File: src/rtl/wallace_mult_pkg.sv
// Shared types and constants for the iterative 8x8 nibble multiplier.
package wallace_mult_pkg;

    typedef enum logic [1:0] {
        IDLE = 2'd0,
        MUL  = 2'd1,
        DONE = 2'd2
    } state_t;

    localparam int NIB_W = 4;
    localparam int OP_W  = 8;
    localparam int STEPS = 4;

    // Nibble-product weight: 4 * (step[0] + step[1]).
    function automatic logic [3:0] sh(input logic [1:0] step);
        return {step[0] & step[1], step[0] ^ step[1], 2'b00};
    endfunction

endpackage

File: src/rtl/wallace_unsigned_multiplier_4.sv
// Combinational 4x4 unsigned multiplier: four partial-product rows
// reduced by two 3:2 carry-save layers and one final adder.
module wallace_unsigned_multiplier_4 (
    input  logic [3:0] a_i,
    input  logic [3:0] b_i,
    output logic [7:0] p_o
);

    logic [7:0] r0, r1, r2, r3;
    logic [7:0] s1, c1, s2, c2;

    assign r0 = {4'b0000, a_i & {4{b_i[0]}}};
    assign r1 = {3'b000, a_i & {4{b_i[1]}}, 1'b0};
    assign r2 = {2'b00, a_i & {4{b_i[2]}}, 2'b00};
    assign r3 = {1'b0, a_i & {4{b_i[3]}}, 3'b000};

    assign s1 = r0 ^ r1 ^ r2;
    assign c1 = ((r0 & r1) | (r0 & r2) | (r1 & r2)) << 1;

    assign s2 = s1 ^ c1 ^ r3;
    assign c2 = ((s1 & c1) | (s1 & r3) | (c1 & r3)) << 1;

    assign p_o = s2 + c2;

endmodule

File: src/rtl/wallace_mult_seq_8.sv
// Iterative 8x8 unsigned multiplier: one 4x4 array time-shared over
// four nibble steps, with valid/ready handshakes on both sides.
module wallace_mult_seq_8
    import wallace_mult_pkg::*;
#(
    parameter bit ZERO_SKIP = 1'b1
) (
    input  logic            clk,
    input  logic            rst_n,
    input  logic            in_valid,
    output logic            in_ready,
    input  logic [OP_W-1:0] A,
    input  logic [OP_W-1:0] B,
    output logic            out_valid,
    input  logic            out_ready,
    output logic [15:0]     product,
    output logic            busy
);

    state_t          state_q, state_d;
    logic [1:0]      step_q, step_d;
    logic [OP_W-1:0] a_q, a_d;
    logic [OP_W-1:0] b_q, b_d;
    logic [15:0]     acc_q, acc_d;
    logic [15:0]     prod_q, prod_d;

    logic [NIB_W-1:0] a_nib, b_nib;
    logic [7:0]       pp;
    logic [15:0]      acc_sum;
    logic             accept;
    logic             zero_op;

    assign a_nib = step_q[0] ? a_q[7:4] : a_q[3:0];
    assign b_nib = step_q[1] ? b_q[7:4] : b_q[3:0];

    wallace_unsigned_multiplier_4 u_mul4 (
        .a_i (a_nib),
        .b_i (b_nib),
        .p_o (pp)
    );

    assign acc_sum = acc_q + ({8'h00, pp} << sh(step_q));
    assign accept  = in_valid && in_ready;
    assign zero_op = ZERO_SKIP && ((A == '0) || (B == '0));

    always_ff @(posedge clk or negedge rst_n) begin
        if (!rst_n) begin
            state_q <= IDLE;
            step_q  <= 2'd0;
            a_q     <= '0;
            b_q     <= '0;
            acc_q   <= 16'h0000;
            prod_q  <= 16'h0000;
        end else begin
            state_q <= state_d;
            step_q  <= step_d;
            a_q     <= a_d;
            b_q     <= b_d;
            acc_q   <= acc_d;
            prod_q  <= prod_d;
        end
    end

    always_comb begin
        state_d = state_q;
        step_d  = step_q;
        a_d     = a_q;
        b_d     = b_q;
        acc_d   = acc_q;
        prod_d  = prod_q;
        unique case (state_q)
            IDLE, DONE: begin
                if (accept) begin
                    a_d    = A;
                    b_d    = B;
                    acc_d  = 16'h0000;
                    step_d = 2'd0;
                    if (zero_op) begin
                        state_d = DONE;
                        prod_d  = 16'h0000;
                    end else begin
                        state_d = MUL;
                    end
                end else if (state_q == DONE && out_ready) begin
                    state_d = IDLE;
                end
            end
            MUL: begin
                acc_d  = acc_sum;
                step_d = step_q + 2'd1;
                if (step_q == 2'(STEPS - 1)) begin
                    state_d = DONE;
                    prod_d  = acc_sum;
                end
            end
            default: state_d = IDLE;
        endcase
    end

    always_comb begin
        in_ready  = (state_q == IDLE) || ((state_q == DONE) && out_ready);
        out_valid = (state_q == DONE);
        busy      = (state_q == MUL);
        product   = prod_q;
    end

endmodule

File: config.mk
export PLATFORM = ihp-sg13g2
export DESIGN_NAME = wallace_mult_seq_8
export DESIGN_NICKNAME = d
export VERILOG_FILES = /design/src/rtl/wallace_mult_pkg.sv /design/src/rtl/wallace_unsigned_multiplier_4.sv /design/src/rtl/wallace_mult_seq_8.sv
export SDC_FILE = /design/constraint.sdc
export NUM_CORES = 1
export LEC_CHECK = 0
export ABC_CLOCK_PERIOD_IN_PS = 4300
export BUFFER_PORTS_ARGS = -buffer_cell sg13g2_buf_4
export CORE_MARGIN = 25
export CORE_UTILIZATION = 61
export DETAILED_ROUTE_END_ITERATION = 10
export HOLD_SLACK_MARGIN = 0.06
export PLACE_DENSITY = 0.88
export SYNTH_ARGS = -nofsm -noshare
export SYNTH_HDL_FRONTEND = slang
export SYNTH_SLANG_ARGS = --single-unit
File: constraint.sdc
create_clock -name clk -period 4.3 [get_ports clk]
set_clock_uncertainty 0.2 [all_clocks]
set_input_delay 0.86 -clock clk [delete_from_list [all_inputs] [get_ports clk]]
set_output_delay 0.86 -clock clk [all_outputs]
set_load 0.03 [all_outputs]
## After elaboration in Yosys (flattened, before gate mapping)

Index checks and enable logic that the tools add are counted.

| storage, ports and cells | value |
|---|---|
| output and inout port bits | 19 |
| logic and storage cells | 65 |
| flip-flop bits (word level) | 52 |
| bits of input ports | 20 |

| cells by class | value |
|---|---|
| $add $sub $neg | 3 |
| reductions and logical operators | 13 |
| mux-type cells | 15 |
| shift operators | 1 |
| bitwise logic cells | 20 |
| eq/ne operators | 7 |

Operators with widths:

| kind | count |
|---|---|
| 2-to-1 mux 16 bit | 4 |
| one-hot mux 16 bit (2 select lines) | 2 |
| AND 7 bit | 3 |
| bitwise OR 7 bit | 3 |
| adder 16 bit | 1 |
| AND 4 bit | 4 |
| logical NOT 8 bit | 2 |
| << shifter 8 x 4 -> 16 bit | 1 |
| 2-to-1 mux 2 bit | 5 |
| adder 8 bit | 1 |
| 2-to-1 mux 4 bit | 2 |
| one-hot mux 2 bit (2 select lines) | 2 |
| XOR 8 x 7 -> 8 bit | 1 |
| XOR 8 bit | 1 |
| bitwise OR 7 x 6 -> 7 bit | 1 |
| AND 4 x 6 -> 6 bit | 1 |
| AND 5 x 6 -> 6 bit | 1 |
| AND reduction 2 bit | 3 |
| XOR 5 x 6 -> 6 bit | 1 |
| AND 4 x 5 -> 5 bit | 1 |
| XOR 4 x 5 -> 5 bit | 1 |
| == test 2 bit, second input constant | 2 |
| inequality test 2 bit, second input constant | 2 |
| AND reduction 4 bit | 1 |
| 11 further kinds | 13 |

## Depth between registers and ports, before layout

Gate-level depths: netlist of the first run.

| depth | value |
|---|---|
| depth after elaboration | 13 |
| gate-level depth with buffers | 25 |

## Cells and area by module

Synthesis of the first run repeated with hierarchy kept, for this count alone.

| second synthesis, totals | value |
|---|---|
| cells, all modules | 447 |
| area, all modules | 6763.4 um^2 |

By module, submodules not included:

| module | area each (um^2) | cells each | times used |
|---|---|---|---|
| wallace_mult_seq_8 | 5770.9 | 353 | 1 |
| wallace_unsigned_multiplier_4 | 992.4 | 94 | 1 |

## Worst setup path before layout of the first run

OpenSTA, ideal clock, no wires.

| timing path | value |
|---|---|
| path kind | reg2reg |
| start | register step_q[0] |
| end | register acc_q[15] |
| library setup time | 0.119 ns |
| path slack | 0.899 ns |
| data arrival time | 3.082 ns |
| stages on the path, launching flop included | 24 |
| buffers on the path | 4 |
| cell sequence | dfrbpq_1 -> buf_16 -> mux2_2 -> buf_8 -> nand4_1 -> and2_1 -> a221oi_1 -> xor2_1 -> nor4_1 -> o21ai_1 -> buf_4 -> o21ai_1 -> nand3_1 -> a22oi_1 -> nor4_1 -> o21ai_1 -> nand2_1 -> a21o_1 -> nand4_1 -> buf_4 -> mux2_1 -> nor4_2 -> mux2_1 -> a21o_1 |

| on the way | value |
|---|---|
| cells in the longest elaborated chain, start to end | 12 |
| elaborated cells between the ends (all ways) | 25 |
| those cells by class | add/sub (2); shift (1); mux (2); bitwise (20) |

Ends and longest elaborated chain:

| element | line | source |
|---|---|---|
| start, declared | wallace_mult_seq_8.sv:21 | `logic [1:0] step_q, step_d;` |
| start signal, assigned | wallace_mult_seq_8.sv:56 | `step_q <= step_d;` |
| 2-to-1 mux 4 bit | wallace_mult_seq_8.sv:33 | `assign a_nib = step_q[0] ? a_q[7:4] : a_q[3:0];` |
| AND 4 bit (on tied branches) | wallace_unsigned_multiplier_4.sv:12, wallace_unsigned_multiplier_4.sv:13, wallace_unsigned_multiplier_4.sv:14 |  |
| AND 4 x 5 -> 5 bit or AND 4 x 6 -> 6 bit (tied branches) | wallace_unsigned_multiplier_4.sv:18 | `assign c1 = ((r0 & r1) \| (r0 & r2) \| (r1 & r2)) << 1;` |
| bitwise OR 7 bit | wallace_unsigned_multiplier_4.sv:18 |  |
| bitwise OR 7 x 6 -> 7 bit | wallace_unsigned_multiplier_4.sv:18 |  |
| AND 7 bit | wallace_unsigned_multiplier_4.sv:21 | `assign c2 = ((s1 & c1) \| (s1 & r3) \| (c1 & r3)) << 1;` |
| bitwise OR 7 bit (2 in series) | wallace_unsigned_multiplier_4.sv:21 |  |
| adder 8 bit | wallace_unsigned_multiplier_4.sv:23 | `assign p_o = s2 + c2;` |
| << shifter 8 x 4 -> 16 bit * | wallace_mult_seq_8.sv:42 | `assign acc_sum = acc_q + ({8'h00, pp} << sh(step_q));` |
| adder 16 bit * | wallace_mult_seq_8.sv:42 |  |
| one-hot mux 16 bit (2 select lines) * | wallace_mult_seq_8.sv:71 | `unique case (state_q)` |
| end signal, assigned | wallace_mult_seq_8.sv:52 | `acc_q <= 16'h0000;` |
| end signal, assigned | wallace_mult_seq_8.sv:59 | `acc_q <= acc_d;` |
| end, declared | wallace_mult_seq_8.sv:24 | `logic [15:0] acc_q, acc_d;` |

Every way passes the cells marked *; elsewhere a longest branch is shown, timed or not.
A chain may end at the register's enable or synchronous reset.

## Worst setup path after layout of the first run

| timing path | value |
|---|---|
| start | register step_q[1] |
| end | register prod_q[15], in the netlist product[15] |

| on the way | value |
|---|---|
| cells in the longest elaborated chain, start to end | 13 |
| elaborated cells between the ends (all ways) | 29 |
| those cells by class | add/sub (2); eq/ne (2); shift (1); mux (3); bitwise (20); reduce/logical (1) |

Ends and longest elaborated chain:

| element | line | source |
|---|---|---|
| 2-to-1 mux 4 bit | wallace_mult_seq_8.sv:34 | `assign b_nib = step_q[1] ? b_q[7:4] : b_q[3:0];` |
| AND 4 bit (on tied branches) | wallace_unsigned_multiplier_4.sv:12, wallace_unsigned_multiplier_4.sv:13, wallace_unsigned_multiplier_4.sv:14 |  |
| AND 4 x 5 -> 5 bit or AND 4 x 6 -> 6 bit (tied branches) | wallace_unsigned_multiplier_4.sv:18 |  |
| bitwise OR 7 bit | wallace_unsigned_multiplier_4.sv:18 |  |
| bitwise OR 7 x 6 -> 7 bit | wallace_unsigned_multiplier_4.sv:18 |  |
| AND 7 bit | wallace_unsigned_multiplier_4.sv:21 |  |
| bitwise OR 7 bit (2 in series) | wallace_unsigned_multiplier_4.sv:21 |  |
| adder 8 bit | wallace_unsigned_multiplier_4.sv:23 |  |
| << shifter 8 x 4 -> 16 bit | wallace_mult_seq_8.sv:42 |  |
| adder 16 bit | wallace_mult_seq_8.sv:42 |  |
| 2-to-1 mux 16 bit | wallace_mult_seq_8.sv:91 | `if (step_q == 2'(STEPS - 1)) begin` |
| one-hot mux 16 bit (2 select lines) | wallace_mult_seq_8.sv:71 |  |
| end signal, assigned | wallace_mult_seq_8.sv:60 | `prod_q <= prod_d;` |
| end, declared | wallace_mult_seq_8.sv:25 | `logic [15:0] prod_q, prod_d;` |

Parallel ways exist; a longest one is shown, timed or not. The select of a mux whose other input is x is not followed.

==> flow_summary.ini, run 1 <==
[die]
tap-cell-count = 0
die_area_um2 = 26000
die_w_um = 161
die_h_um = 161
start_util_pct = 62.2
fp-row-count = 29
io_pins = 39
core_area_um2 = 12100

[synthesis]
synth_top_area_cell = dfrbpq_1
yosysWarnings = 1
ys_ff_latch = 52
postSynthCellCount = 528
syn_nets = 548
yosysUniqueCellTypes = 35
synth_area_per_cell_um2 = 14.3
seq_area_frac_synth_pct = 33.8
synth_top_area_share_pct = 33.8
syn-cell-area_um2 = 7530
synthTopCellsByArea = dfrbpq_1 (34%), mux2_1 (8.9%), nand2_1 (5.7%)

[sta]
fin_crit_sh_pct = 93.6
tightest_slew_ns = 0.370
final_max_slew_viol_count = 0
slew_headroom_pct = 85.2
hold_violations = 0
fin_setup_tns_ns = 0
fmax_mhz = 248
drv_fanout = 0
min_period_ns = 4.03
setup_viol = 0

[detailed_routing]
wl_metal2_um = 7960
ant_nets = 0
drtIter0Drc = 349
wl_metal3_um = 5790
routed_via_density = 6.83
finalWirelength_um = 14600
drc = 0
vias = 3956
metal4_length_um = 870
wire_per_inst_um = 25.3
first_pass_iters = 4

[worst_setup_path]
cp.arrival_ns = 3.94
cp_max_fo = 7
reg2reg_slack_ns = 0.27
crit_required_ns = 4.21
ff2ff_path_depth = 23
cp-endpoint = product[15]$_DFFE_PN0P_
cp-end-kind = flop
r2r-end = product[15]$_DFFE_PN0P_
startpoint_type = flop
reg2reg_from = step_q[1]$_DFFE_PN0P_
critPathLaunch = step_q[1]$_DFFE_PN0P_
crit_type = reg2reg

[clock_network]
clockBufferDepth = 2
insertion_delay_ns = 0.23
root_buffer = buf_4
cts_max_level = 3
cts.sinks = 52
path_clk_slew_ns = 0.05
cts_made_buffers = 9
cts_tree = done
cts-resized-gates = 0

[cells_and_area]
final_common_cell = nand2_1
syn2layout_area_growth_pct = 7.08
final_util_pct = 66.6
fill_cells = 598
diodes = 0
final_cell_mix = nand2_1 (59), dfrbpq_1 (52), buf_4 (47)
drive_gt1_share_pct = 9.50
fin_nets = 597

[grt]
antenna_found_initial = 0
grt_first_pass_wirelength_um = 23700
grtUsageTotal_pct = 7.60
grt-ovfl-total = 0
grt_max_degree = 9
grt_pass1_vias = 3838

[status]
status = complete, no violations

[placed_design]
dp.final_hpwl_um = 11700
port_buffers = 38
routabilityCongestion = 0.489

[min_path]
hold_path.class = reg2reg

[flow_run]
maxCapViolCount = 0
[cell type report]
cell class	count	area (um^2)	share of cell area (%)
sequential	52	2550	31.6
clock buffer	9	131	1.62
clock inverter	4	21.8	0.270
inverter	28	152	1.89
multi-input combinational	403	4330	53.7
timing repair buffer	83	880	10.9
[worst max-delay path, cell delays in order (launching register included)]
cell and delay [ns]:
dfrbpq_1 0.26, buf_1 0.17, mux2_2 0.17, buf_1 0.13
buf_1 0.16, a21o_1 0.13, o21ai_1 0.07, a221oi_1 0.25
a22oi_1 0.13, a21o_1 0.17, o21ai_1 0.16, a21oi_1 0.12
o21ai_1 0.19, a22oi_1 0.18, nor4_1 0.21, o21ai_1 0.15
nand2_1 0.07, a21o_1 0.08, nand4_1 0.17, buf_1 0.18
a21o_1 0.18, and4_1 0.11, nor4_1 0.16, nand3_1 0.09
[metrics by stage]
| stage | instance area [um^2] | setup WS, ns | std cells | hold slack (ns) |
|---|---|---|---|---|
| 6_report | 8070 | 0.273 | 579 | 0.112 |
| 5_1_grt | 8070 | -0.0178 | 579 | 0.118 |
| 4_1_cts | 8010 | 0.238 | 572 | 0.105 |
| 3_5_place_dp | 7860 | 0.236 | 559 | 0.0874 |
| 3_3_place_gp | 7860 | 0.559 | 559 | 0.0829 |
| 2_1_floorplan | 7530 | 0.899 | 528 | 0.0697 |
[cell usage after synthesis]
master    instances
buf_4             6
nand3_1          20
a21oi_2           1
buf_2             5
nor3_1           10
mux2_2            2
mux2_1           37
nor4_1           10
a21o_1           25
or2_1             8
buf_16            1
buf_8             5
or4_1             2
nand3b_1          3
or3_1             1
dfrbpq_1         52
nand2_1          59
nand4_1          11
a21o_2            1
nor4_2            2
nor2_1           36
a21oi_1          22
and3_1            4
buf_1            28
o21ai_1          42
nand2_2           1
a22oi_1          25
xor2_1           12
nor2b_1           8
nand2b_1          7
and4_1            1
and2_1           22
a221oi_1          6
xnor2_1          25
inv_1            28
[routing by layer]
metal / part of all wire, % / GRT usage (%) / vias up
Metal1: - / - / 1961
Metal2: 54 / 20.7 / 1813
Metal3: 40 / 10.7 / 180
Metal4: 5.9 / 0.192 / 2
Metal5: 0.062 / 0 / -
[worst min-delay path by stage]
stage	from	slack, ns	cells past startpoint	to
floorplan	acc_q[10]$_DFFE_PN0P_	0.07	1	acc_q[10]$_DFFE_PN0P_
global placement	acc_q[14]$_DFFE_PN0P_	0.08	1	acc_q[14]$_DFFE_PN0P_
detailed placement	acc_q[14]$_DFFE_PN0P_	0.09	1	acc_q[14]$_DFFE_PN0P_
CTS	acc_q[14]$_DFFE_PN0P_	0.10	1	acc_q[14]$_DFFE_PN0P_
global route	acc_q[14]$_DFFE_PN0P_	0.12	1	acc_q[14]$_DFFE_PN0P_
finish	acc_q[14]$_DFFE_PN0P_	0.11	1	acc_q[14]$_DFFE_PN0P_
[flip-flops by register name, indices dropped and copies added, names as in the netlist]
| name | count |
|---|---|
| a_q | 8 |
| acc_q | 16 |
| b_q | 8 |
| product | 16 |
| state_q | 2 |
| step_q | 2 |
[logic make-up (layout without fill, tap and decap cells)]
group | count (synthesis) | after routing | share of synthesized area, %
and+or+nand+nor | 205 | 205 | 23.9
AOI/OAI and AO/OA | 122 | 122 | 17.1
buffers and inverters | 73 | 124 | 8.65
DFF | 52 | 52 | 33.8
muxes | 39 | 39 | 9.44
xor gates and xnor gates | 37 | 37 | 7.13
[timing repair]
item,4_1_cts,5_1_grt
hold buffers,0,0
setup endpoints to repair,0,2
setup buffers,0,7
Power of run 1 is left out: the tool's default activity adds up to more than one toggle a clock period on the data nets, which glitch-free logic cannot reach.
==> run 2, diff against run 1 <==
RECOVER_POWER = 50   (was default)
==> flow_summary.ini, run 2 (synthesis results as in run 1) <==
[cells_and_area]
multiInputGateArea_um2 = 4330
fin_nets = 597
syn2layout_area_growth_pct = 5.44
drive_gt1_share_pct = 6.39
final_cell_mix = buf_1 (61), nand2_1 (59), dfrbpq_1 (52)
final_util_pct = 65.6
fill_cells = 613
diodes = 0
seq_area_um2 = 2550
final_common_cell = buf_1

[placed_design]
port_buffers = 38
dp.final_hpwl_um = 11700
routabilityCongestion = 0.489
pre_cts_ws_ns = 0.236

[flow_run]
maxCapViolCount = 0

[detailed_routing]
vias = 3946
drc = 0
wl_metal2_um = 7880
drtIter0Drc = 357
metal4_length_um = 931
ant_nets = 0
first_pass_iters = 4
routed_via_density = 6.82
wire_per_inst_um = 25.3
wl_metal3_um = 5780
finalWirelength_um = 14600

[clock_network]
cts_max_level = 3
cts.sinks = 52
cts_made_buffers = 9
clockBufferDepth = 2
path_clk_slew_ns = 0.05
cts-resized-gates = 0
cts_tree = done
root_buffer = buf_4
holdBufCountCts = 0
insertion_delay_ns = 0.23

[worst_setup_path]
reg2reg_from = step_q[1]$_DFFE_PN0P_
crit_chain = buf_1 > mux2_2 > buf_1 > buf_1 > a21o_1 > o21ai_1 > a221oi_1 > a22oi_1 > a21o_1 > o21ai_1 > a21oi_1 > o21ai_1 > a22oi_1 > nor4_1 > o21ai_1 > nand2_1 > a21o_1 > nand4_1 > buf_1 > a21o_1 > and4_1 > nor4_1 > nand3_1
reg2reg_slack_ns = 0.26
cp-end-kind = flop
ff2ff_path_depth = 23
startpoint_type = flop
crit_required_ns = 4.21
cp_slowest_stage_delay_ns = 0.26
crit_type = reg2reg
cp_max_fo = 7
r2r-end = product[15]$_DFFE_PN0P_
cp.arrival_ns = 3.95
critPathSlowestCell = dfrbpq_1

[sta]
min_period_ns = 4.04
tightest_slew_ns = 0.362
drv_fanout = 0
final_max_slew_viol_count = 0
final.setup.worst_slack_ns = 0.259
slew_headroom_pct = 85.6
setup_viol = 0
hold_violations = 0
fin_crit_sh_pct = 94.0
fmax_mhz = 247
whs_ns = 0.108

[die]
die_area_um2 = 26000
fp-row-count = 29
core_area_um2 = 12100
die_h_um = 161
start_util_pct = 62.2
die_w_um = 161
tap-cell-count = 0
io_pins = 39

[grt]
grtUsageTotal_pct = 7.60
antenna_found_initial = 0
grt_first_pass_wirelength_um = 23700
grt_max_degree = 9
grt-ovfl-total = 0
grt_pass1_vias = 3838

[min_path]
worstHoldEndpoint = acc_q[14]$_DFFE_PN0P_
hold_path.class = reg2reg
holdCritStartpoint = acc_q[14]$_DFFE_PN0P_
holdPathStages = 1

[status]
status = complete, no violations
## run 2: changes by cell type in the layout (fill, tap and decap cells not counted), sizes merged
cell         delta
buf             -1
dlygate4sd2     +1
## run 2: routing by layer
| metal | up-vias | track usage (%) | share of wire [%] |
|---|---|---|---|
| Metal1 | 1960 | - | - |
| Metal2 | 1813 | 20.7 | 54 |
| Metal3 | 168 | 10.7 | 39 |
| Metal4 | 5 | 0.192 | 6.4 |
| Metal5 | - | 0 | 0.38 |
## run 2: worst max-delay path by stage
stage / to / cells past startpoint / slack [ns] / start
2_1_floorplan: acc_q[15]$_DFFE_PN0P_ / 23 / 0.90 / step_q[0]$_DFFE_PN0P_
4_1_cts: product[15]$_DFFE_PN0P_ / 23 / 0.24 / step_q[1]$_DFFE_PN0P_
6_report: product[15]$_DFFE_PN0P_ / 23 / 0.26 / step_q[1]$_DFFE_PN0P_
5_1_grt: product[15]$_DFFE_PN0P_ / 23 / -0.02 / step_q[1]$_DFFE_PN0P_
3_3_place_gp: product[15]$_DFFE_PN0P_ / 23 / 0.56 / step_q[1]$_DFFE_PN0P_
3_5_place_dp: product[15]$_DFFE_PN0P_ / 23 / 0.24 / step_q[1]$_DFFE_PN0P_
## run 2: per-stage QoR
stage	setup TNS, ns	cell area (um^2)	instances
after floorplan	0	7530	528
after global placement	0	7860	559
after detailed placement	0	7860	559
after CTS	0	8010	572
after global routing	-0.0178	7940	579
final	0	7940	579
## run 2: critical path: cells and delay by family, from the launching register on
kind / cells / cell delay, ns
buf+inv: 4 / 0.64
flops: 1 / 0.26
simple gates: 6 / 0.82
compound gates: 12 / 1.82
mux: 1 / 0.17
## run 2: layout make-up
type                       count  share of cell area (%)
clock buffer                   9                    1.64
clock inverter                 4                   0.274
inverter                      28                    1.92
multi-input combinational    403                    54.6
sequential                    52                    32.1
timing repair buffer          83                    9.53
## run 2: what timing repair did
| action | in CTS | in global routing |
|---|---|---|
| endpoints found under the hold margin | 0 | 0 |
| setup endpoints to repair | 0 | 2 |
| setup buffers | 0 | 7 |
Power of run 2 is left out for the same reason.
==> run 3, diff against run 2 <==
ABC_CLOCK_PERIOD_IN_PS = 5150   (was 4300)
CORE_UTILIZATION = 65   (was 61)
PLACE_DENSITY = 0.93   (was 0.88)
clock period = 5.15 ns   (was 4.3 ns; I/O delays follow)
==> flow_summary.ini, run 3 (synthesis results as in run 1) <==
[status]
status = complete, no violations

[sta]
final_max_slew_viol_count = 0
tightest_slew_ns = 0.345
slew_headroom_pct = 86.2
hold_violations = 0
drv_fanout = 0
fmax_mhz = 239
min_period_ns = 4.18
rsz0062_at_grt = false
setup_viol = 0
fin_crit_sh_pct = 81.1
final.setup.worst_slack_ns = 0.972
fin_setup_tns_ns = 0

[die]
tap-cell-count = 0
io_pins = 39
die_h_um = 158
start_util_pct = 66.5
die_w_um = 158
die_area_um2 = 24900
core_area_um2 = 11300
fp-row-count = 28

[placed_design]
port_buffers = 38
dp.final_hpwl_um = 11900
dp_cells = 558
pre_cts_ws_ns = 1.05
routabilityCongestion = 0.490

[detailed_routing]
routed_via_density = 6.97
vias = 3982
first_pass_iters = 5
finalWirelength_um = 14700
drc = 0
ant_nets = 0
wire_per_inst_um = 25.7
drtIter0Drc = 355

[worst_setup_path]
crit_type = reg2reg
startpoint_type = flop
cp.arrival_ns = 4.11
cp-end-kind = flop
cp_max_fo = 8
crit_required_ns = 5.08

[grt]
grt_util_metal4_pct = 0.429
metal2_usage_pct = 21.8
grt_max_degree = 9
grt_first_pass_wirelength_um = 23800
antenna_found_initial = 0
grt-ovfl-total = 0
grt_pass1_vias = 3836
grtUsageTotal_pct = 8.28
grt.metal3_usage_pct = 12.1
gr-max-usage-layer = Metal2

[clock_network]
cts_max_level = 3
root_buffer = buf_4
clockBufferDepth = 2
path_clk_slew_ns = 0.05
cts_setup_buffers = 0
cts-resized-gates = 0
holdBufCountCts = 0
cts_tree = done
cts_made_buffers = 9
cts.sinks = 52
insertion_delay_ns = 0.24

[cells_and_area]
fill_cells = 530
fin_nets = 589
final_cell_mix = nand2_1 (59), buf_1 (54), dfrbpq_1 (52)
fin_cells = 571
final_common_cell = nand2_1
diodes = 0
drive_gt1_share_pct = 6.30
syn2layout_area_growth_pct = 4.65

[min_path]
hold_path.class = reg2reg

[flow_run]
maxCapViolCount = 0
## run 3: worst paths after layout
kind / startpoint / endpoint / slack, ns / cells after the start
setup / recovery: step_q[0]$_DFFE_PN0P_ / acc_q[15]$_DFFE_PN0P_ / 0.97 / 23
hold / removal: acc_q[10]$_DFFE_PN0P_ / acc_q[10]$_DFFE_PN0P_ / 0.11 / 1
setup reg to reg: step_q[0]$_DFFE_PN0P_ / acc_q[15]$_DFFE_PN0P_ / 0.97 / 23
hold reg to reg: acc_q[10]$_DFFE_PN0P_ / acc_q[10]$_DFFE_PN0P_ / 0.11 / 1
max in group asynchronous: rst_n / product[4]$_DFFE_PN0P_ / 3.18 / 4
min in group asynchronous: rst_n / product[12]$_DFFE_PN0P_ / 0.77 / 1
## run 3: final cells by class
type                    count  area, um^2  share of cell area [%]
inverters                  28         152                    1.93
clock buffers               9         131                    1.66
repair buffers             75         697                    8.84
multi-input cells         403        4330                    55.0
flip-flops and latches     52        2550                    32.3
clock inverters             4        21.8                   0.276
## run 3: per-layer routing
layer,wire length (um),vias to the layer above
Metal1,-,1948
Metal2,7510,1804
Metal5,0,-
Metal3,5940,230
Metal4,1250,0
## run 3: per-stage QoR
step           hold WS (ns)  utilization (%)  instance area (um^2)
3_3_place_gp         0.0831             69.3                  7850
3_5_place_dp         0.0937             69.3                  7850
2_1_floorplan        0.0697                -                  7530
5_1_grt               0.115             69.6                  7880
6_report              0.105             69.6                  7880
4_1_cts               0.105             70.7                  8010
## run 3: critical path: stages, from the launching register on
cell and delay [ns]:
dfrbpq_1 0.23, buf_1 0.16, mux2_1 0.24, buf_1 0.15
buf_1 0.17, nor2b_1 0.09, a21oi_1 0.08, a221oi_1 0.32
nor2_1 0.15, nor4_1 0.22, o21ai_1 0.16, o21ai_1 0.26
nand3_1 0.15, a22oi_1 0.18, nor4_1 0.09, o21ai_1 0.15
nand2_1 0.10, a21o_1 0.12, nand4_1 0.05, buf_1 0.17
mux2_1 0.20, nor4_2 0.15, mux2_1 0.19, a21o_1 0.10
Power of run 3 is left out for the same reason.
